`src/rtl/rand_pkg.sv`:
```
// -----------------------------------------------------------------------------
// rand_pkg
// Shared definitions for the game's random-number arbiter: LFSR width and
// feedback taps, the draw FSM state type, and the round-robin pick helper.
// No ports (package).
// -----------------------------------------------------------------------------
package rand_pkg;

   localparam int LFSR_W   = 32;
   localparam int TAP_A    = 31;
   localparam int TAP_B    = 21;
   localparam int TAP_C    = 1;
   localparam int TAP_D    = 0;

   // Arbitration is always done on a 4-wide vector; unused requester slots
   // are tied to zero so the scan order still matches "mod NREQ".
   localparam int MAX_NREQ = 4;
   localparam int PTR_W    = 2;

   typedef enum logic [1:0] {
      S_IDLE  = 2'd0,
      S_STEP  = 2'd1,
      S_CHECK = 2'd2
   } state_t;

   typedef struct packed {
      logic             found;
      logic [PTR_W-1:0] idx;
   } pick_t;

   // First set bit of req at or after ptr, wrapping. Scanning from the far
   // end backwards lets the nearest candidate overwrite the others.
   function automatic pick_t rr_pick(input logic [MAX_NREQ-1:0] req,
                                     input logic [PTR_W-1:0]    ptr);
      pick_t            p;
      logic [PTR_W-1:0] idx;
      p = '0;
      for (int i = MAX_NREQ - 1; i >= 0; i--) begin
         idx = ptr + PTR_W'(i);
         if (req[idx]) begin
            p.found = 1'b1;
            p.idx   = idx;
         end
      end
      return p;
   endfunction

endpackage

```
`src/rtl/lfsr32_step.sv`:
```
// -----------------------------------------------------------------------------
// lfsr32_step
// 32-bit XNOR LFSR, shifting right with the feedback bit entering at the top.
// The all-zero state is legal (XNOR feedback), so reset loads zero.
// Ports:
//   clk   in   rising-edge clock
//   reset in   asynchronous active-low reset, clears the register
//   en    in   advance the LFSR by one step this cycle
//   msbs  out  top OUT_W bits of the current state
// -----------------------------------------------------------------------------
module lfsr32_step
   import rand_pkg::*;
#(
   parameter int OUT_W = LFSR_W
)(
   input  logic             clk,
   input  logic             reset,
   input  logic             en,
   output logic [OUT_W-1:0] msbs
);

   logic [LFSR_W-1:0] state;
   logic              xn;

   assign xn   = ~(state[TAP_A] ^ state[TAP_B] ^ state[TAP_C] ^ state[TAP_D]);
   assign msbs = state[LFSR_W-1 -: OUT_W];

   // NOTE: clocked state uses non-blocking assignments so every register
   // samples pre-edge values, independent of process ordering.
   always_ff @(posedge clk or negedge reset) begin
      if (!reset) begin
         state <= '0;
      end else if (en) begin
         state <= {xn, state[LFSR_W-1:1]};
      end
   end

endmodule

```
`src/rtl/rand_draw_arbiter.sv`:
```
// -----------------------------------------------------------------------------
// rand_draw_arbiter
// Sole owner of the game's random state. Round-robin arbitrates up to NREQ
// consumers onto one LFSR, steps it STEPS times per draw, and rejection-samples
// the top VW bits against the winner's bound. After MAX_TRY rejections the
// draw is forced to 0.
// Ports:
//   clk    in   rising-edge clock
//   reset  in   asynchronous active-low reset
//   req    in   [NREQ]         per-requester level request, held until ack
//   bound  in   [NREQ][VW+1]   exclusive upper limit, sampled at grant (0 -> 1)
//   ack    out  [NREQ]         one-cycle one-hot pulse, value valid with it
//   value  out  [VW]           drawn value, held until the next ack
//   busy   out                 high while a draw is in progress
// -----------------------------------------------------------------------------
module rand_draw_arbiter
   import rand_pkg::*;
#(
   parameter int NREQ     = 2,
   parameter int VW       = 3,
   parameter int STEPS    = 8,
   parameter int MAX_TRY  = 4,
   parameter int FREE_RUN = 0
)(
   input  logic                  clk,
   input  logic                  reset,
   input  logic [NREQ-1:0]       req,
   input  logic [NREQ-1:0][VW:0] bound,
   output logic [NREQ-1:0]       ack,
   output logic [VW-1:0]         value,
   output logic                  busy
);

   localparam int SW = $clog2(STEPS + 1);
   localparam int TW = $clog2(MAX_TRY + 1);

   localparam logic [VW:0]          B_ONE  = 1;
   localparam logic [MAX_NREQ-1:0]  OH_ONE = 1;

   state_t                    state, state_nxt;
   logic                      lfsr_en;
   logic [VW-1:0]             r;
   logic [PTR_W-1:0]          owner, ptr, owner_inc, arb_ptr;
   logic [VW:0]               bound_q, bound_pick;
   logic [SW-1:0]             step_cnt;
   logic [TW-1:0]             try_cnt;
   logic [MAX_NREQ-1:0]       req_pad, ack_pad, owner_oh, cand;
   logic [MAX_NREQ-1:0][VW:0] bound_pad;
   logic                      accept, last_step, last_try, done, grant;
   pick_t                     pick;

   lfsr32_step #(.OUT_W(VW)) u_lfsr (
      .clk   (clk),
      .reset (reset),
      .en    (lfsr_en),
      .msbs  (r)
   );

   // Widen the per-requester vectors to the fixed arbitration width.
   always_comb begin
      // NOTE: each combinational output is given a default before any
      // conditional/partial assignment, so no latch can be inferred.
      req_pad   = '0;
      ack_pad   = '0;
      bound_pad = '0;
      req_pad[NREQ-1:0] = req;
      ack_pad[NREQ-1:0] = ack;
      for (int i = 0; i < NREQ; i++) begin
         bound_pad[i] = bound[i];
      end
   end

   assign owner_oh  = OH_ONE << owner;
   assign owner_inc = (owner == PTR_W'(NREQ - 1)) ? '0 : owner + PTR_W'(1);

   // Compare at VW+1 bits so bound = 2^VW accepts every raw value.
   assign accept    = {1'b0, r} < bound_q;
   assign last_step = (step_cnt == SW'(STEPS - 1));
   assign last_try  = (try_cnt == TW'(MAX_TRY - 1));
   assign done      = (state == S_CHECK) && (accept || last_try);

   // Two arbitration slots: in S_IDLE the requester whose ack is still high
   // is masked; at a completion edge the finishing owner is masked so a
   // waiting peer is granted on that same edge with no idle gap.
   assign cand       = (state == S_IDLE) ? (req_pad & ~ack_pad) : (req_pad & ~owner_oh);
   assign arb_ptr    = (state == S_IDLE) ? ptr : owner_inc;
   assign pick       = rr_pick(cand, arb_ptr);
   assign grant      = ((state == S_IDLE) || done) && pick.found;
   assign bound_pick = (bound_pad[pick.idx] == '0) ? B_ONE : bound_pad[pick.idx];

   // FSM state register
   always_ff @(posedge clk or negedge reset) begin
      if (!reset) begin
         state <= S_IDLE;
      end else begin
         state <= state_nxt;
      end
   end

   // FSM next-state logic
   always_comb begin
      state_nxt = state;
      case (state)
         S_IDLE:  if (grant)     state_nxt = S_STEP;
         S_STEP:  if (last_step) state_nxt = S_CHECK;
         S_CHECK: state_nxt = (!done || grant) ? S_STEP : S_IDLE;
         default: state_nxt = S_IDLE;
      endcase
   end

   // FSM outputs
   always_comb begin
      busy    = (state == S_STEP) || (state == S_CHECK);
      lfsr_en = (state == S_STEP) || ((FREE_RUN != 0) && (state == S_IDLE));
   end

   // Draw datapath: ownership, pointer, counters and registered result.
   always_ff @(posedge clk or negedge reset) begin
      if (!reset) begin
         owner    <= '0;
         ptr      <= '0;
         bound_q  <= '0;
         step_cnt <= '0;
         try_cnt  <= '0;
         ack      <= '0;
         value    <= '0;
      end else begin
         ack <= '0;
         if (done) begin
            ack   <= owner_oh[NREQ-1:0];
            value <= accept ? r : '0;
            ptr   <= owner_inc;
         end
         if (grant) begin
            owner    <= pick.idx;
            bound_q  <= bound_pick;
            step_cnt <= '0;
            try_cnt  <= '0;
         end else if (state == S_STEP) begin
            step_cnt <= step_cnt + SW'(1);
         end else if ((state == S_CHECK) && !done) begin
            try_cnt  <= try_cnt + TW'(1);
            step_cnt <= '0;
         end
      end
   end

endmodule
```
`config.mk`:
```
export PLATFORM = asap7
export DESIGN_NAME = rand_draw_arbiter
export DESIGN_NICKNAME = d
export VERILOG_FILES = /design/src/rtl/rand_pkg.sv /design/src/rtl/lfsr32_step.sv /design/src/rtl/rand_draw_arbiter.sv
export SDC_FILE = /design/constraint.sdc
export NUM_CORES = 1
export LEC_CHECK = 0
export BUFFER_PORTS_ARGS = -buffer_cell BUFx2_ASAP7_75t_R
export CAP_MARGIN = 10
export CORE_UTILIZATION = 54
export CORNER = TC
export DETAILED_ROUTE_END_ITERATION = 16
export GPL_TIMING_DRIVEN = 0
export MAX_ROUTING_LAYER = M5
export PLACE_DENSITY_LB_ADDON = 0.25
export SLEW_MARGIN = 20
export SYNTH_ARGS = -nofsm -noshare
export SYNTH_HDL_FRONTEND = slang
export SYNTH_SLANG_ARGS = --single-unit
```
`constraint.sdc`:
```
# times in ps, capacitances in fF
create_clock -name clk -period 260 [get_ports clk]
set_input_delay 26 -clock clk [delete_from_list [all_inputs] [get_ports clk]]
set_output_delay 26 -clock clk [all_outputs]
set_load 2 [all_outputs]
```
`asap7_excerpts/config.mk`:
```
# Excerpt of asap7/config.mk
# A value set with ?= is a default, which the design's own settings replace.
export DONT_USE_CELLS          = *x1p*_ASAP7* *xp*_ASAP7*
export DONT_USE_CELLS          += SDF* ICG*
export PLACE_DENSITY ?= 0.60
export MIN_ROUTING_LAYER       ?= M2
export MIN_CLK_ROUTING_LAYER   ?= M4
export MAX_ROUTING_LAYER       ?= M7
```
`asap7_excerpts/tech.lef`:
```
# Excerpt of asap7/lef/asap7_tech_1x_201209.lef
LAYER M1
  TYPE ROUTING ;
  DIRECTION VERTICAL ;
  PITCH 0.036 ;
  WIDTH 0.018 ;
END M1
LAYER M2
  TYPE ROUTING ;
  DIRECTION HORIZONTAL ;
  WIDTH 0.018 ;
  PITCH 0.045 0.036 ;
END M2
LAYER M3
  TYPE ROUTING ;
  DIRECTION VERTICAL ;
  PITCH 0.036 ;
  WIDTH 0.018 ;
END M3
LAYER M4
  TYPE ROUTING ;
  DIRECTION HORIZONTAL ;
  PITCH 0.048 ;
  WIDTH 0.024 ;
END M4
LAYER M5
  TYPE ROUTING ;
  DIRECTION VERTICAL ;
  PITCH 0.048 ;
  WIDTH 0.024 ;
END M5
LAYER M6
  TYPE ROUTING ;
  DIRECTION HORIZONTAL ;
  PITCH 0.064 ;
  WIDTH 0.032 ;
END M6
LAYER M7
  TYPE ROUTING ;
  DIRECTION VERTICAL ;
  PITCH 0.064 ;
  WIDTH 0.032 ;
  TYPE ROUTING ;
  DIRECTION VERTICAL ;
END M7
# Excerpt of asap7/lef/asap7sc7p5t_28_R_1x_220121a.lef
SITE asap7sc7p5t
  CLASS CORE ;
  SIZE 0.054 BY 0.270 ;
END asap7sc7p5t
```
`asap7_excerpts/setRC.tcl`:
```
# Excerpt of asap7/setRC.tcl
# Resistance in kohm and capacitance in fF, per um of wire. Final timing uses extracted values instead.
set_layer_rc -layer M2 -resistance 4.62311E-02 -capacitance 1.84542E-01
set_layer_rc -layer M3 -resistance 3.63251E-02 -capacitance 1.53955E-01
set_layer_rc -layer M4 -resistance 2.03083E-02 -capacitance 1.89434E-01
set_layer_rc -layer M5 -resistance 1.93005E-02 -capacitance 1.71593E-01
set_layer_rc -layer M6 -resistance 1.18619E-02 -capacitance 1.76146E-01
set_layer_rc -layer M7 -resistance 1.25311E-02 -capacitance 1.47030E-01
set_wire_rc -signal -resistance 3.23151E-02 -capacitance 1.73323E-01
set_wire_rc -clock -resistance 5.13971E-02 -capacitance 1.44549E-01
```
`asap7_excerpts/cells.lib`:
```
/* Excerpt of the cell library that the flow read, with its values unchanged. It holds, for a
   selection of cell families, the type with the most total area after synthesis of the first run.
   Some cells of the worst setup path after synthesis of the first run are included. Delay tables
   are given for some arcs of that path. Of an arc's conditions, only those that set its delay on
   the path are kept. All files have the units and conditions of the first. Other cells, attributes
   and tables are omitted. */
/* asap7/lib/NLDM/asap7sc7p5t_AO_RVT_TT_nldm_211120.lib.gz */
library (asap7sc7p5t_AO_RVT_TT_nldm_211120) {
  delay_model : table_lookup;
  capacitive_load_unit (1,ff);
  leakage_power_unit : "1pW";
  time_unit : "1ps";
  voltage_unit : "1V";
  nom_temperature : 25;
  nom_voltage : 0.7;
  operating_conditions (PVT_0P7V_25C) {
    process : 1;
    temperature : 25;
    voltage : 0.7;
  }
  lu_table_template (delay_template_7x7_x1) {
    variable_1 : input_net_transition;
    variable_2 : total_output_net_capacitance;
  }
  cell (AO221x2_ASAP7_75t_R) {
    area : 0.16038;
    pin (Y) {
      direction : output;
      function : "(A1 * A2) + (B1 * B2) + (C)";
      timing () {
        related_pin : "B1";
        timing_sense : positive_unate;
        timing_type : combinational;
        when : "(A1 * !A2 * B2 * !C)";
        cell_fall (delay_template_7x7_x1) {
          index_1 ("5, 10, 20, 40, 80, 160, 320");
          index_2 ("1.44, 2.88, 5.76, 11.52, 23.04, 46.08, 92.16");
          values ( \
            "33.5227, 37.6658, 44.2565, 55.2939, 75.0325, 112.86, 187.798", \
            "34.7645, 38.9003, 45.4955, 56.5305, 76.2613, 114.067, 189.028", \
            "37.4379, 41.5755, 48.1916, 59.2267, 78.9691, 116.782, 191.739", \
            "43.5168, 47.6555, 54.0085, 64.928, 84.6621, 122.787, 197.727", \
            "53.3889, 57.6533, 64.4075, 75.5552, 95.2944, 133.089, 208.023", \
            "67.099, 71.6167, 78.5648, 89.935, 109.906, 147.67, 222.693", \
            "85.076, 90.1416, 97.6698, 109.404, 129.554, 167.573, 242.875" \
          );
        }
      }
    }
    pin (A1) {
      direction : input;
      capacitance : 0.47135;
    }
    pin (A2) {
      direction : input;
      capacitance : 0.437134;
    }
    pin (B1) {
      direction : input;
      capacitance : 0.517559;
    }
    pin (B2) {
      direction : input;
      capacitance : 0.484716;
    }
    pin (C) {
      direction : input;
      capacitance : 0.481283;
    }
  }
  cell (AOI21x1_ASAP7_75t_R) {
    area : 0.11664;
    leakage_power () {
      value : 126.959;
    }
    pin (Y) {
      direction : output;
      function : "(!A1 * !B) + (!A2 * !B)";
    }
    pin (A1) {
      direction : input;
      capacitance : 1.11252;
    }
    pin (A2) {
      direction : input;
      capacitance : 0.963289;
    }
    pin (B) {
      direction : input;
      capacitance : 1.13437;
    }
  }
}
/* asap7/lib/NLDM/asap7sc7p5t_INVBUF_RVT_TT_nldm_220122.lib.gz */
library (asap7sc7p5t_INVBUF_RVT_TT_nldm_211120) {
  cell (INVx1_ASAP7_75t_R) {
    area : 0.04374;
    leakage_power () {
      value : 51.1588;
    }
    pin (Y) {
      direction : output;
      function : "!A";
    }
    pin (A) {
      direction : input;
      capacitance : 0.619928;
    }
  }
}
/* asap7/lib/NLDM/asap7sc7p5t_OA_RVT_TT_nldm_211120.lib.gz */
library (asap7sc7p5t_OA_RVT_TT_nldm_211120) {
  lu_table_template (delay_template_7x7_x1) {
    variable_1 : input_net_transition;
    variable_2 : total_output_net_capacitance;
  }
  cell (OA211x2_ASAP7_75t_R) {
    area : 0.11664;
    pin (Y) {
      direction : output;
      function : "(A1 * B * C) + (A2 * B * C)";
      timing () {
        related_pin : "C";
        timing_sense : positive_unate;
        timing_type : combinational;
        when : "(A1 * A2 * B)";
        cell_fall (delay_template_7x7_x1) {
          index_1 ("5, 10, 20, 40, 80, 160, 320");
          index_2 ("1.44, 2.88, 5.76, 11.52, 23.04, 46.08, 92.16");
          values ( \
            "37.0058, 41.0607, 47.5157, 58.1901, 77.7215, 115.512, 190.652", \
            "38.6479, 42.7264, 49.1665, 59.8445, 79.4002, 117.215, 192.336", \
            "42.104, 46.1781, 52.5883, 63.3702, 82.926, 120.724, 195.861", \
            "49.774, 53.8421, 60.2916, 71.0875, 90.6308, 128.458, 203.58", \
            "64.0913, 68.2256, 74.6866, 85.4773, 104.973, 142.811, 217.838", \
            "86.499, 91.0953, 98.195, 109.334, 129.061, 166.855, 241.953", \
            "118.42, 123.889, 131.769, 143.737, 163.894, 201.632, 276.585" \
          );
        }
      }
    }
    pin (A1) {
      direction : input;
      capacitance : 0.488092;
    }
    pin (A2) {
      direction : input;
      capacitance : 0.516908;
    }
    pin (B) {
      direction : input;
      capacitance : 0.393812;
    }
    pin (C) {
      direction : input;
      capacitance : 0.404454;
    }
  }
}
/* asap7/lib/NLDM/asap7sc7p5t_SEQ_RVT_TT_nldm_220123.lib */
library (asap7sc7p5t_SEQ_RVT_TT_nldm_220123) {
  cell (DFFASRHQNx1_ASAP7_75t_R) {
    area : 0.37908;
    leakage_power () {
      value : 288.555;
    }
    pin (QN) {
      direction : output;
      function : "IQN";
    }
    pin (CLK) {
      direction : input;
      capacitance : 0.462899;
    }
    pin (D) {
      direction : input;
      capacitance : 0.561679;
    }
    pin (RESETN) {
      direction : input;
      capacitance : 0.73979;
    }
    pin (SETN) {
      direction : input;
      capacitance : 1.07945;
    }
    ff (IQN,IQNN) {
      clear : "!SETN";
      clocked_on : "CLK";
      next_state : "!D";
      preset : "!RESETN";
    }
  }
}
/* asap7/lib/NLDM/asap7sc7p5t_SIMPLE_RVT_TT_nldm_211120.lib.gz */
library (asap7sc7p5t_SIMPLE_RVT_TT_nldm_211120) {
  cell (AND3x1_ASAP7_75t_R) {
    area : 0.08748;
    leakage_power () {
      value : 100.76;
    }
    pin (Y) {
      direction : output;
      function : "(A * B * C)";
    }
    pin (A) {
      direction : input;
      capacitance : 0.589755;
    }
    pin (B) {
      direction : input;
      capacitance : 0.553015;
    }
    pin (C) {
      direction : input;
      capacitance : 0.55229;
    }
  }
  cell (NAND2x1_ASAP7_75t_R) {
    area : 0.08748;
    leakage_power () {
      value : 91.2355;
    }
    pin (Y) {
      direction : output;
      function : "(!A) + (!B)";
    }
    pin (A) {
      direction : input;
      capacitance : 0.990183;
    }
    pin (B) {
      direction : input;
      capacitance : 0.990331;
    }
  }
}
```
# ---- After elaboration in Yosys (flattened, before gate mapping)
# Index checks and enable logic that the tools add are counted.
dict set report word_totals {
  in_bits 12
  wordCells 82
  output_inout_bits 6
  register_bits 54
}
dict set report op_classes {
  n_bitwise 8
  n_shift 1
  add_sub_neg 6
  eq_ne 8
  mux 30
  n_reduce_logical 14
  magnitude_cmp 6
}
# op n
set op_table {}
lappend op_table {{$mux 3} 8}
lappend op_table {{$mux 4} 6}
lappend op_table {{$lt 2x3->1 const B} 5}
lappend op_table {{$mux 2} 5}
lappend op_table {{$and 2x4->4} 2}
lappend op_table {{$bmux 1 s2} 4}
lappend op_table {{$bmux 4 s2} 1}
lappend op_table {{$pmux 2 s3} 1}
lappend op_table {{$mux 1} 5}
lappend op_table {{$add 2x1->2 const B} 2}
lappend op_table {{$add 2x2->2 const B} 2}
lappend op_table {{$add 4x1->4 const B} 1}
lappend op_table {{$eq 2x1->1 const B} 2}
lappend op_table {{$eq 4x3->1 const B} 1}
lappend op_table {{$logic_not 4->1} 1}
lappend op_table {{$logic_or 1x1->1} 4}
lappend op_table {{$lt 3x4->1} 1}
lappend op_table {{$ne 2x1->1 const B} 2}
lappend op_table {{$not 2->4} 1}
lappend op_table {{$not 4->4} 1}
lappend op_table {{$reduce_and 2->1} 2}
lappend op_table {{$shl 1x2->4 const A} 1}
lappend op_table {{$add 3x1->3 const B} 1}
lappend op_table {{$eq 3x2->1 const B} 1}
lappend op_table {{9 further kinds} 13}

# ---- Logic depth before layout (Yosys ltp)
# Gate-level depths: netlist of the first run.
dict set report depth {
  depth_word 14
  ltp_mapped 8
  ltp_nobuf 6
}

# ---- Cells and area by module
# A second synthesis of the first run with hierarchy kept.
dict set report unflattened {
  hier_cells 270
  area_unflattened_um2 39.599
}
# mod n_inst seq_area_each_um2 area_per_inst_um2 cells_each
set modules_own_cells {}
lappend modules_own_cells {lfsr32_step 1 12.131 20.937 141}
lappend modules_own_cells {rand_draw_arbiter 1 7.961 18.662 129}

# ---- Least setup slack after synthesis of the first run
# No wires, ideal clock.
dict set report synth_timing {
  kind {reg-to-reg}
  startpoint {reg u_lfsr.state[30]}
  endpoint {reg bound_q[0]}
  t_required_ps 251.4
  t_arrival_ps 264.9
  setup_time_ps 8.6
  path_stages_with_launch 6
  n_path_buf 0
  synth_period_minus_slack_ps 273.6
  setup_slack_ps -13.6
  path_cell_list {DFFASRHQNx1 OA211x2 AO211x2 OA21x2 OA211x2 AO221x2}
}
dict set report synth_between {
  elab_chain_cells 5
}
# element line_no
set synth_lines {}
lappend synth_lines {{from (decl)} lfsr32_step.sv:22} ;# logic [LFSR_W-1:0] state;
lappend synth_lines {{from (signal assigned)} lfsr32_step.sv:34} ;# state <= {xn, state[LFSR_W-1:1]};
lappend synth_lines {{$lt 3x4->1} rand_draw_arbiter.sv:77} ;# assign accept = {1'b0, r} < bound_q;
lappend synth_lines {{$logic_or 1x1->1} rand_draw_arbiter.sv:80} ;# assign done = (state == S_CHECK) && (accept || last_try);
lappend synth_lines {{$logic_and 1x1->1} rand_draw_arbiter.sv:80}
lappend synth_lines {{$logic_or 1x1->1} rand_draw_arbiter.sv:88} ;# assign grant = ((state == S_IDLE) || done) && pick.found;
lappend synth_lines {{$logic_and 1x1->1} rand_draw_arbiter.sv:88}
lappend synth_lines {{to (signal assigned)} rand_draw_arbiter.sv:136} ;# bound_q <= bound_pick;
lappend synth_lines {{to (decl)} rand_draw_arbiter.sv:44} ;# logic [VW:0] bound_q, bound_pick;
# No other way between the ends.
# A chain may end at the register's enable or synchronous reset.

# ---- Worst setup path in the final report of the first run
dict set report layout_timing {
  startpoint {reg state[1]}
  endpoint {reg bound_q[0]}
}
dict set report layout_between {
  elab_chain_cells 13
  word_cells_on_any_way 26
  classes_between {3 x add/sub; 1 x eq/ne; 17 x mux; 5 x reduce/logical}
}
# element line_no
set layout_lines {}
lappend layout_lines {{from (decl)} rand_draw_arbiter.sv:40} ;# state_t state, state_nxt;
lappend layout_lines {{from (signal assigned)} rand_draw_arbiter.sv:96} ;# state <= state_nxt;
lappend layout_lines {{$logic_not 2->1} {rand_draw_arbiter.sv:85, rand_draw_arbiter.sv:86, rand_draw_arbiter.sv:88}}
lappend layout_lines {{$mux 2} rand_draw_arbiter.sv:86} ;# assign arb_ptr = (state == S_IDLE) ? ptr : owner_inc;
lappend layout_lines {{$add 2x2->2} rand_pkg.sv:39} ;# idx = ptr + PTR_W'(i);
lappend layout_lines {{$bmux 1 s2} rand_pkg.sv:40} ;# if (req[idx]) begin
lappend layout_lines {{$mux 1 (not written as such)} rand_pkg.sv:40}
lappend layout_lines {{$mux 3 (4 in series)} rand_pkg.sv:40}
lappend layout_lines {{$bmux 4 s2} rand_draw_arbiter.sv:89} ;# assign bound_pick = (bound_pad[pick.idx] == '0) ? B_ONE : bound_pad[pick.idx];
lappend layout_lines {{$mux 4 (not written as such)} rand_draw_arbiter.sv:89}
lappend layout_lines {{$logic_not 4->1} rand_draw_arbiter.sv:89}
lappend layout_lines {{$mux 4} rand_draw_arbiter.sv:89}
# Several ways; a longest one is shown, not always the timed one. The select of a mux whose other input is x is not followed.

# ---- Cells and area after synthesis of the first run, for the excerpt's cell types
# cell n total_area_um2
set synth_cells_by_type {}
lappend synth_cells_by_type {DFFASRHQNx1 53 20.091}
lappend synth_cells_by_type {AOI21x1 35 4.082}
lappend synth_cells_by_type {AND3x1 34 2.974}
lappend synth_cells_by_type {NAND2x1 15 1.312}
lappend synth_cells_by_type {INVx1 25 1.094}
lappend synth_cells_by_type {OA211x2 7 0.816}
lappend synth_cells_by_type {AO221x2 1 0.160}
lappend synth_cells_by_type {{other types (20)} 74 7.523}
lappend synth_cells_by_type {total 244 38.054}

# ---- Cell delays on the worst setup path before layout of the first run
# No wires, ideal clock.
dict set report synth_launch {
  kind {reg-to-reg}
  launch_clock_arrival_ps 0.0
}
# cell arc edge_in_out in_slew_ps fanout load_fF arc_delay_ps
set synth_path_arcs {}
lappend synth_path_arcs {DFFASRHQNx1 CLK->QN rise->fall 0.0 6 4.08 71.1}
lappend synth_path_arcs {OA211x2 C->Y fall->fall 45.8 1 0.86 50.2}
lappend synth_path_arcs {AO211x2 C->Y fall->fall 13.8 6 5.02 32.8}
lappend synth_path_arcs {OA21x2 A1->Y fall->fall 22.5 7 4.12 34.2}
lappend synth_path_arcs {OA211x2 C->Y fall->fall 20.3 2 1.65 42.8}
lappend synth_path_arcs {AO221x2 B1->Y fall->fall 16.3 1 0.56 33.9}
dict set report synth_path_end {
  t_arrival_ps 264.9
  t_required_ps 251.4
  setup_slack_ps -13.6
}

==> results of run 1 <==
synth_stat cells:
cell type    count  area [um2]
OAI22x1          2       0.292
OR3x1            3       0.262
INVx1           25        1.09
XNOR2x2          4       0.642
BUFx3            1      0.0875
AND4x2           1       0.117
BUFx6f           3       0.437
AO31x2           1       0.233
AND2x2          12        1.05
NOR3x1           1       0.160
TIEHIx1          1      0.0437
AND3x1          34        2.97
AND4x1           1       0.102
OA211x2          7       0.816
OR4x1            2       0.204
OAI21x1          4       0.467
AO211x2          1       0.233
AO21x2           1       0.102
OR2x2            4       0.350
AO21x1          11       0.962
NOR2x1           5       0.437
OA21x2           6       0.612
NAND2x1         15        1.31
AOI21x1         35        4.08
AO221x2          1       0.160
DFFASRHQNx1     53        20.1
BUFx2           10       0.729
repair_timing:
item	in CTS	in global routing
endpoints found under the hold margin	3	0
setup endpoints to repair	48	18
cloned	1	0
hold buffers	5	0
pin swaps	14	8
gates resized for setup	15	4
setup buffers	19	1
worst max path at each step:
stage                        start          to
after floorplan           state[1]  bound_q[0]
after global placement    state[0]        busy
after detailed placement  state[0]        busy
after CTS                 state[1]  bound_q[0]
after global routing      state[1]  bound_q[0]
final                     state[1]  bound_q[0]
metal layers:
metal | GRT usage [%] | wire length [um] | part of all wire [%]
M2 | 18.0 | 244 | 38
M5 | 2.46 | 21 | 3.3
M4 | 1.66 | 49 | 7.6
M6 | - | 0 | 0
M7 | - | 0 | 0
M3 | 15.0 | 327 | 51
area by class of cell:
class	count	area [um2]	share of cell area, %
sequential	53	20.1	42.9
multi-input combinational	151	15.8	33.7
timing repair buffer	43	3.67	7.84
tie	53	2.32	4.95
tap	60	1.75	3.73
buffer	13	1.43	3.05
inverter	25	1.18	2.52
clock buffer	5	0.365	0.778
clock inverter	3	0.262	0.560
per-stage QoR:
step	hold WS, ps	setup slack (ps)
2_1_floorplan	4.84	-12.3
3_3_place_gp	56.5	-28.6
3_5_place_dp	57.1	-31.5
4_1_cts	0.469	-20.6
5_1_grt	1.77	-28.8
6_report	-6.33	-26.5
power by group:
| group | total (W) | internal, W | switching [W] |
|---|---|---|---|
| combinational | 0.000561 | 0.000282 | 0.000279 |
| sequential | 0.000431 | 0.000361 | 0.0000702 |
| clock | 0.000106 | 0.0000262 | 0.0000796 |
sequential cells by signal (all words and copies together), names as in the netlist:
signal	cells
u_lfsr.state	32
bound_q	4
step_cnt	4
try_cnt	3
value	3
ack	2
ptr	2
state	2
owner	1
cells by family (layout without fill, tap and decap cells):
kind of cell	count (synthesis)	after routing	share of synthesized area (%)
simple gates	78	78	18.3
buf+inv	39	89	6.17
compound gates	69	69	20.9
xor+xnor	4	4	1.69
other cells	1	53	0.115
flops	53	53	52.8
critical path, cell delays in order, from the launching register on:
cell and delay (ps):
DFFASRHQNx1 74, BUFx6f 26, AND4x2 38, AO21x1 19, OA21x2 24, OA21x2 31
OA211x2 33, AO221x2 28
==> results.yml, run 1 <==
outcome:
  status: "finished with violations"
  violations: "negative hold slack, negative setup slack"
cells_and_area:
  nFillCells: 325
  layout-drive-gt1-share_pct: 31.2
  nets: 357
  finish.utilization_pct: 69.6
  fin_area_um2: 46.9
  syn2layout_area_growth_pct: 23.2
  final_cells: 406
  diodes: 0
  final_cell_mix: "DFFASRHQNx1, TIEHIx1, BUFx2, AOI21x1, AND3x1"
timing:
  max_slew_margin_pct: 20.0
  rsz0062_at_grt: "true"
  tightest_slew_ps: 256
  fmax_mhz: 3490
  finalHoldViolations: 4
  fin_ws_ps: -26.5
  drv_slew: 0
  timing.final.crit_period_ps: 286
  hold_ws_ps: -6.33
  finalCritPeriodShare_pct: 110
  tns_ps: -235
  worst_clock_skew_ps: 7.70
  setup_violations: 18
die:
  die_x_um: 10.4
  dieHeight_um: 10.4
  io_pins: 18
  dieArea_um2: 108
  num_rows: 30
  core_um2: 67.4
  initial_core_util_pct: 56.5
yosys:
  yosysUniqueCellTypes: 27
  synth_seq_area_share_pct: 52.8
  syn_inst: 244
  yosysWarnings: 1
  avgSynthCellArea_um2: 0.156
  syn_area_um2: 38.1
  ys_ff_latch: 53
grt:
  grt_usage_pct: 9.84
  grt_pass1_wl_um: 1070
  grt_max_degree: 54
  grt-ovfl-total: 0
  grt_pass1_vias: 2346
min_path:
  hp-class: "input port to async pin"
routing:
  drt_wl_total_um: 642
  vias_per_cell: 6.16
  drc: 0
  dr.pass1.iters: 2
  first_iter_violations: 140
  vias: 2501
  routedWlPerCell_um: 1.58
  ant_nets: 0
cts:
  clk_latency_ps: 60
  cts_tree: "done"
  cts_buffers: 5
  cts_max_level: 2
  cts.sinks: 53
  ctsLongestPathBuffers: 2
  path_clk_slew_ps: 51
  root_buffer: "BUFx2"
setup_path:
  crit_required_ps: 308
  path_class: "flop to flop"
  critPathCaptureType: "flop"
  reg2reg_depth: 7
  arrival_ps: 334
  start_kind: "flop"
  worstReg2RegEnd: "bound_q[0]"
  crit_path_max_fanout: 6
  timing.rr.start: "state[1]"
  r2r_setup_slack_ps: -26
run:
  drv_cap: 0
pwr:
  p_leak_nw: 33.9
  peakVddDrop_v: 0.00650
  power_w: 0.00110
  powerDensity_mw_per_mm2: 23400
placement:
  place_inst: 373
  dp_hpwl_um: 415
  gp_congestion: 0.559
  portBuffers: 17
  placed_area_um2: 43.3
(Power assumes the default switching activity.)
==> run 2, diff against run 1 <==
--- a/config.mk
+++ b/config.mk
@@ -7,12 +7,13 @@
 export LEC_CHECK = 0
 export BUFFER_PORTS_ARGS = -buffer_cell BUFx2_ASAP7_75t_R
 export CAP_MARGIN = 10
-export CORE_UTILIZATION = 54
+export CORE_UTILIZATION = 35
 export CORNER = TC
 export DETAILED_ROUTE_END_ITERATION = 16
 export GPL_TIMING_DRIVEN = 0
 export MAX_ROUTING_LAYER = M5
 export PLACE_DENSITY_LB_ADDON = 0.25
+export RECOVER_POWER = 100
 export SLEW_MARGIN = 20
 export SYNTH_ARGS = -nofsm -noshare
 export SYNTH_HDL_FRONTEND = slang
==> run 2 against run 1 <==
The run ends with negative setup slack unresolved. Register-to-register slack improved by 4 ps. Clock skew rose by 1.6 ps. Count of clock-buffer cells in the layout rose by 2. Total power rose by 2.3%. Wire length rose by 0.78%. Sequential power barely moved. Combinational power rose by 2%. Clock power rose by 15%. Non-clock buffer count rose by 10.
==> results.yml, run 2 (same netlist as run 1, synthesis figures left out) <==
outcome:
  status: "finished with violations"
  violations: "negative setup slack"
cells_and_area:
  top_register: "u_lfsr.state"
  diodes: 0
  finish.utilization_pct: 45.3
  final_cell_mix: "DFFASRHQNx1, TIEHIx1, BUFx2"
  layout-drive-gt1-share_pct: 33.4
  largest_reg_flops: 32
  nets: 367
  reg.largest.list: "u_lfsr.state (32), bound_q (4), step_cnt (4)"
  syn2layout_area_growth_pct: 26.7
routing:
  drt_wl_total_um: 647
  vias: 2533
  drc: 0
  ant_nets: 0
  routedWlPerCell_um: 1.50
  dr.pass1.iters: 3
  first_iter_violations: 51
  vias_per_cell: 5.86
setup_path:
  worst_path_most_repeated_cell: "OA21x2"
  crit_path_max_incr_delay_ps: 74
  crit_path_max_fanout: 7
  critPathCaptureType: "flop"
  path_class: "flop to flop"
  crit_buf_inv: 1
  start_kind: "flop"
  path_cells: "BUFx3 -> AND4x1 -> AO31x2 -> OA21x2 -> OA21x2 -> OA211x2 -> AO221x2"
  arrival_ps: 334
  cp_slowest_cell: "DFFASRHQNx1"
  crit_family: "compound AO/OA/AOI/OAI gates"
  crit_required_ps: 311
timing:
  fmax_mhz: 3540
  setup_violations: 16
  tightest_slew_ps: 244
  worst_clock_skew_ps: 9.28
  hold_ws_ps: 2.50
  drv_slew: 0
  timing.final.crit_period_ps: 282
  finalCritPeriodShare_pct: 109
  max_slew_margin_pct: 23.8
  rsz0062_at_grt: "true"
  fin_ws_ps: -22.5
  finalHoldViolations: 0
grt:
  grt-ovfl-total: 0
  grt_usage_pct: 6.98
  grt_pass1_vias: 2331
  grt_max_degree: 54
  grt_pass1_wl_um: 1090
placement:
  dp_hpwl_um: 431
  portBuffers: 17
  gp_congestion: 0.528
cts:
  cts_max_level: 2
  path_clk_slew_ps: 53
  cts.sinks: 53
  cts_buffers: 5
  cts_tree: "done"
  ctsLongestPathBuffers: 2
  clk_latency_ps: 61
  root_buffer: "BUFx2"
die:
  initial_core_util_pct: 35.8
  num_rows: 38
  dieArea_um2: 154
  io_pins: 18
  core_um2: 106
  die_x_um: 12.4
  dieHeight_um: 12.4
pwr:
  p_leak_nw: 34.9
  peakVddDrop_v: 0.00658
  power_w: 0.00112
  powerDensity_mw_per_mm2: 23300
min_path:
  hp-class: "input port to async pin"
run:
  drv_cap: 0
[run 2: timing repair]
action | CTS | global route
setup buffers | 16 | 14
pin swaps | 6 | 10
cloned | 1 | 0
hold endpoints to repair | 3 | 0
gates resized for setup | 16 | 6
setup endpoints to repair | 46 | 18
hold buffers | 6 | 0
[run 2: power breakdown]
group | total (W) | internal, W | switching (W)
combinational | 0.000572 | 0.000291 | 0.000282
clock | 0.000122 | 0.0000425 | 0.0000800
sequential | 0.000428 | 0.000361 | 0.0000672
[run 2: final timing paths]
kind / startpoint / endpoint / cells after the start / slack [ps]
min reg2reg: u_lfsr.state[24] / u_lfsr.state[24] / 1 / 54
max reg2reg: state[1] / bound_q[0] / 7 / -22
min: reset / u_lfsr.state[7] / 1 / 2
max in group asynchronous: reset / u_lfsr.state[20] / 1 / 200
min in group clk: bound[4] / bound_q[0] / 3 / 10
max: state[1] / bound_q[0] / 7 / -22
[run 2: layer usage]
metal / share of wire [%] / routed length, um / GRT usage (%) / vias to the layer above
M7: 0 / 0 / - / -
M6: 0 / 0 / - / 0
M5: 1.5 / 10 / 1.31 / 0
M4: 5.9 / 38 / 1.45 / 14
M3: 51 / 329 / 11.0 / 81
M2: 42 / 269 / 12.4 / 1451
M1: - / - / - / 987
[run 2: final cells by class]
cell class                 count  area (um2)
buffer                        12        1.09
clock buffer                   7       0.642
clock inverter                 1       0.117
fill                         537        58.2
inverter                      25        1.17
multi-input combinational    151        15.9
sequential                    53        20.1
tap                           76        2.22
tie                           53        2.32
timing repair buffer          54        4.64
[run 2: worst register-to-register path, stage by stage, from the launching register on]
cell         delay [ps]
DFFASRHQNx1          74
BUFx3                23
AND4x1               33
AO31x2               27
OA21x2               24
OA21x2               32
OA211x2              34
AO221x2              28
[run 2: metrics by stage]
step | worst slack, ps | cell area, um2 | cells | setup TNS (ps)
global route | -27.5 | 48.2 | 432 | -301
global placement | -35.3 | 43.8 | 389 | -584
detailed placement | -36.4 | 43.8 | 389 | -654
CTS | -23.0 | 46.9 | 419 | -227
floorplan | -12.3 | 40.3 | 296 | -32.9
finish | -22.5 | 48.2 | 432 | -211
==> run 3, diff against run 2 <==
==> constraint.sdc (replaced) <==
# times in ps, capacitances in fF
create_clock -name clk -period 226 [get_ports clk]
set_input_delay 22.6 -clock clk [delete_from_list [all_inputs] [get_ports clk]]
set_output_delay 22.6 -clock clk [all_outputs]
set_load 2 [all_outputs]
==> run 3 against run 2 <==
The flow still finishes with violations (negative setup slack). Worst setup slack got worse by 32 ps. Cell count increased by 1.2%. Clock power grew 14%. Critical path type unchanged. Largest cell class unchanged. Largest power group unchanged.
==> results.yml, run 3 (same netlist as run 1, synthesis figures left out) <==
outcome:
  status: "finished with violations"
  violations: "negative setup slack"
timing:
  fin_ws_ps: -54.5
  hold_ws_ps: 9.62
  finalCritPeriodShare_pct: 124
  max_slew_margin_pct: 65.5
  timing.final.crit_period_ps: 280
  worst_clock_skew_ps: 7.94
  fmax_mhz: 3570
  finalHoldViolations: 0
  rsz0062_at_grt: "true"
  tightest_slew_ps: 110
  drv_slew: 0
  setup_violations: 21
pwr:
  power_w: 0.00133
  peakVddDrop_v: 0.00859
  powerDensity_mw_per_mm2: 27000
  p_leak_nw: 36.5
cts:
  root_buffer: "BUFx2"
  path_clk_slew_ps: 49
  ctsLongestPathBuffers: 2
  cts.sinks: 53
  cts_max_level: 2
  clk_latency_ps: 61
  cts_buffers: 5
  cts_tree: "done"
setup_path:
  arrival_ps: 324
  start_kind: "flop"
  path_class: "flop to flop"
  crit_path_max_fanout: 6
  critPathCaptureType: "flop"
  crit_required_ps: 270
routing:
  ant_nets: 0
  dr.pass1.iters: 3
  vias_per_cell: 5.93
  dr_wl_m3_um: 343
  wl_m4_um: 30
  drt_wl_total_um: 668
  drc: 0
  first_iter_violations: 38
  routedLengthm2_um: 277
  vias: 2592
  routedWlPerCell_um: 1.53
grt:
  grt_max_degree: 54
  grt_pass1_vias: 2466
  grt_pass1_wl_um: 1130
  grt-ovfl-total: 0
  grt_usage_pct: 7.38
placement:
  portBuffers: 17
  dp_hpwl_um: 434
  gp_congestion: 0.531
die:
  num_rows: 38
  die_x_um: 12.4
  core_um2: 106
  dieHeight_um: 12.4
  dieArea_um2: 154
  initial_core_util_pct: 35.8
  io_pins: 18
min_path:
  hp-class: "input port to flop"
cells_and_area:
  nets: 372
  largest_reg_flops: 32
  layout-drive-gt1-share_pct: 35.2
  reg.largest.list: "u_lfsr.state (32), bound_q (4), step_cnt (4)"
  syn2layout_area_growth_pct: 29.6
  final_cell_mix: "DFFASRHQNx1, TIEHIx1, BUFx2"
  diodes: 0
  top_register: "u_lfsr.state"
run:
  drv_cap: 0
## run 3: cell types whose count changed in the layout (fill, tap and decap cells not counted), sizes merged
cell / change
BUF: +5
## run 3: critical path, cell delays in order (launching register included)
cell	delay, ps
DFFASRHQNx1	69
BUFx6f	26
BUFx6f	18
NAND2x2	14
AO31x2	24
OA21x2	24
OA21x2	30
OA211x2	32
AO221x2	28
## run 3: cell type report
class	instances	area [um2]
tap	76	2.22
multi-input combinational	151	16.2
clock buffer	7	0.642
buffer	13	1.46
sequential	53	20.1
fill	573	57.1
inverter	25	1.15
clock inverter	1	0.117
tie	53	2.32
timing repair buffer	58	5.10
## run 3: timing repair
action | in CTS | in global routing
gates cloned | 3 | 0
resized for setup | 23 | 8
setup buffers | 25 | 1
hold endpoints to repair | 3 | 29
hold buffers | 6 | 4
pin swaps | 11 | 6
endpoints found under the setup margin | 50 | 41
## run 3: per-stage QoR
step	utilization, %	std cells	setup slack (ps)	area [um2]	TNS [ps]
after detailed placement	41.4	389	-65.9	44.0	-1309
after global routing	46.4	437	-59.6	49.3	-936
final	46.4	437	-54.5	49.3	-779
after floorplan	-	296	-46.3	40.6	-450
after CTS	45.7	431	-53.3	48.7	-813
after global placement	41.4	389	-64.8	44.0	-1170
## run 3: worst paths after layout
path / from / to / slack, ps / cells past startpoint
setup / recovery: state[0] / bound_q[0] / -54 / 8
hold reg to reg: u_lfsr.state[16] / u_lfsr.state[16] / 54 / 1
max in group asynchronous: reset / step_cnt[0] / 90 / 6
min in group asynchronous: reset / step_cnt[1] / 21 / 5
setup reg to reg: state[0] / bound_q[0] / -54 / 8
hold / removal: bound[4] / bound_q[0] / 10 / 3
## run 3: routing by layer
metal  part of all wire, %  GRT usage (%)  up-vias
M7                       0              -        -
M5                     2.4           1.55        0
M6                       0              -        0
M3                      51           11.6       80
M1                       -              -      997
M4                     4.5           1.42       20
M2                      41           13.0     1495
## run 3: report_power, final
part / switching [W] / internal, W
clock: 0.0000905 / 0.0000488
sequential: 0.0000790 / 0.000415
combinational: 0.000334 / 0.000362
total: 0.000504 / 0.000826
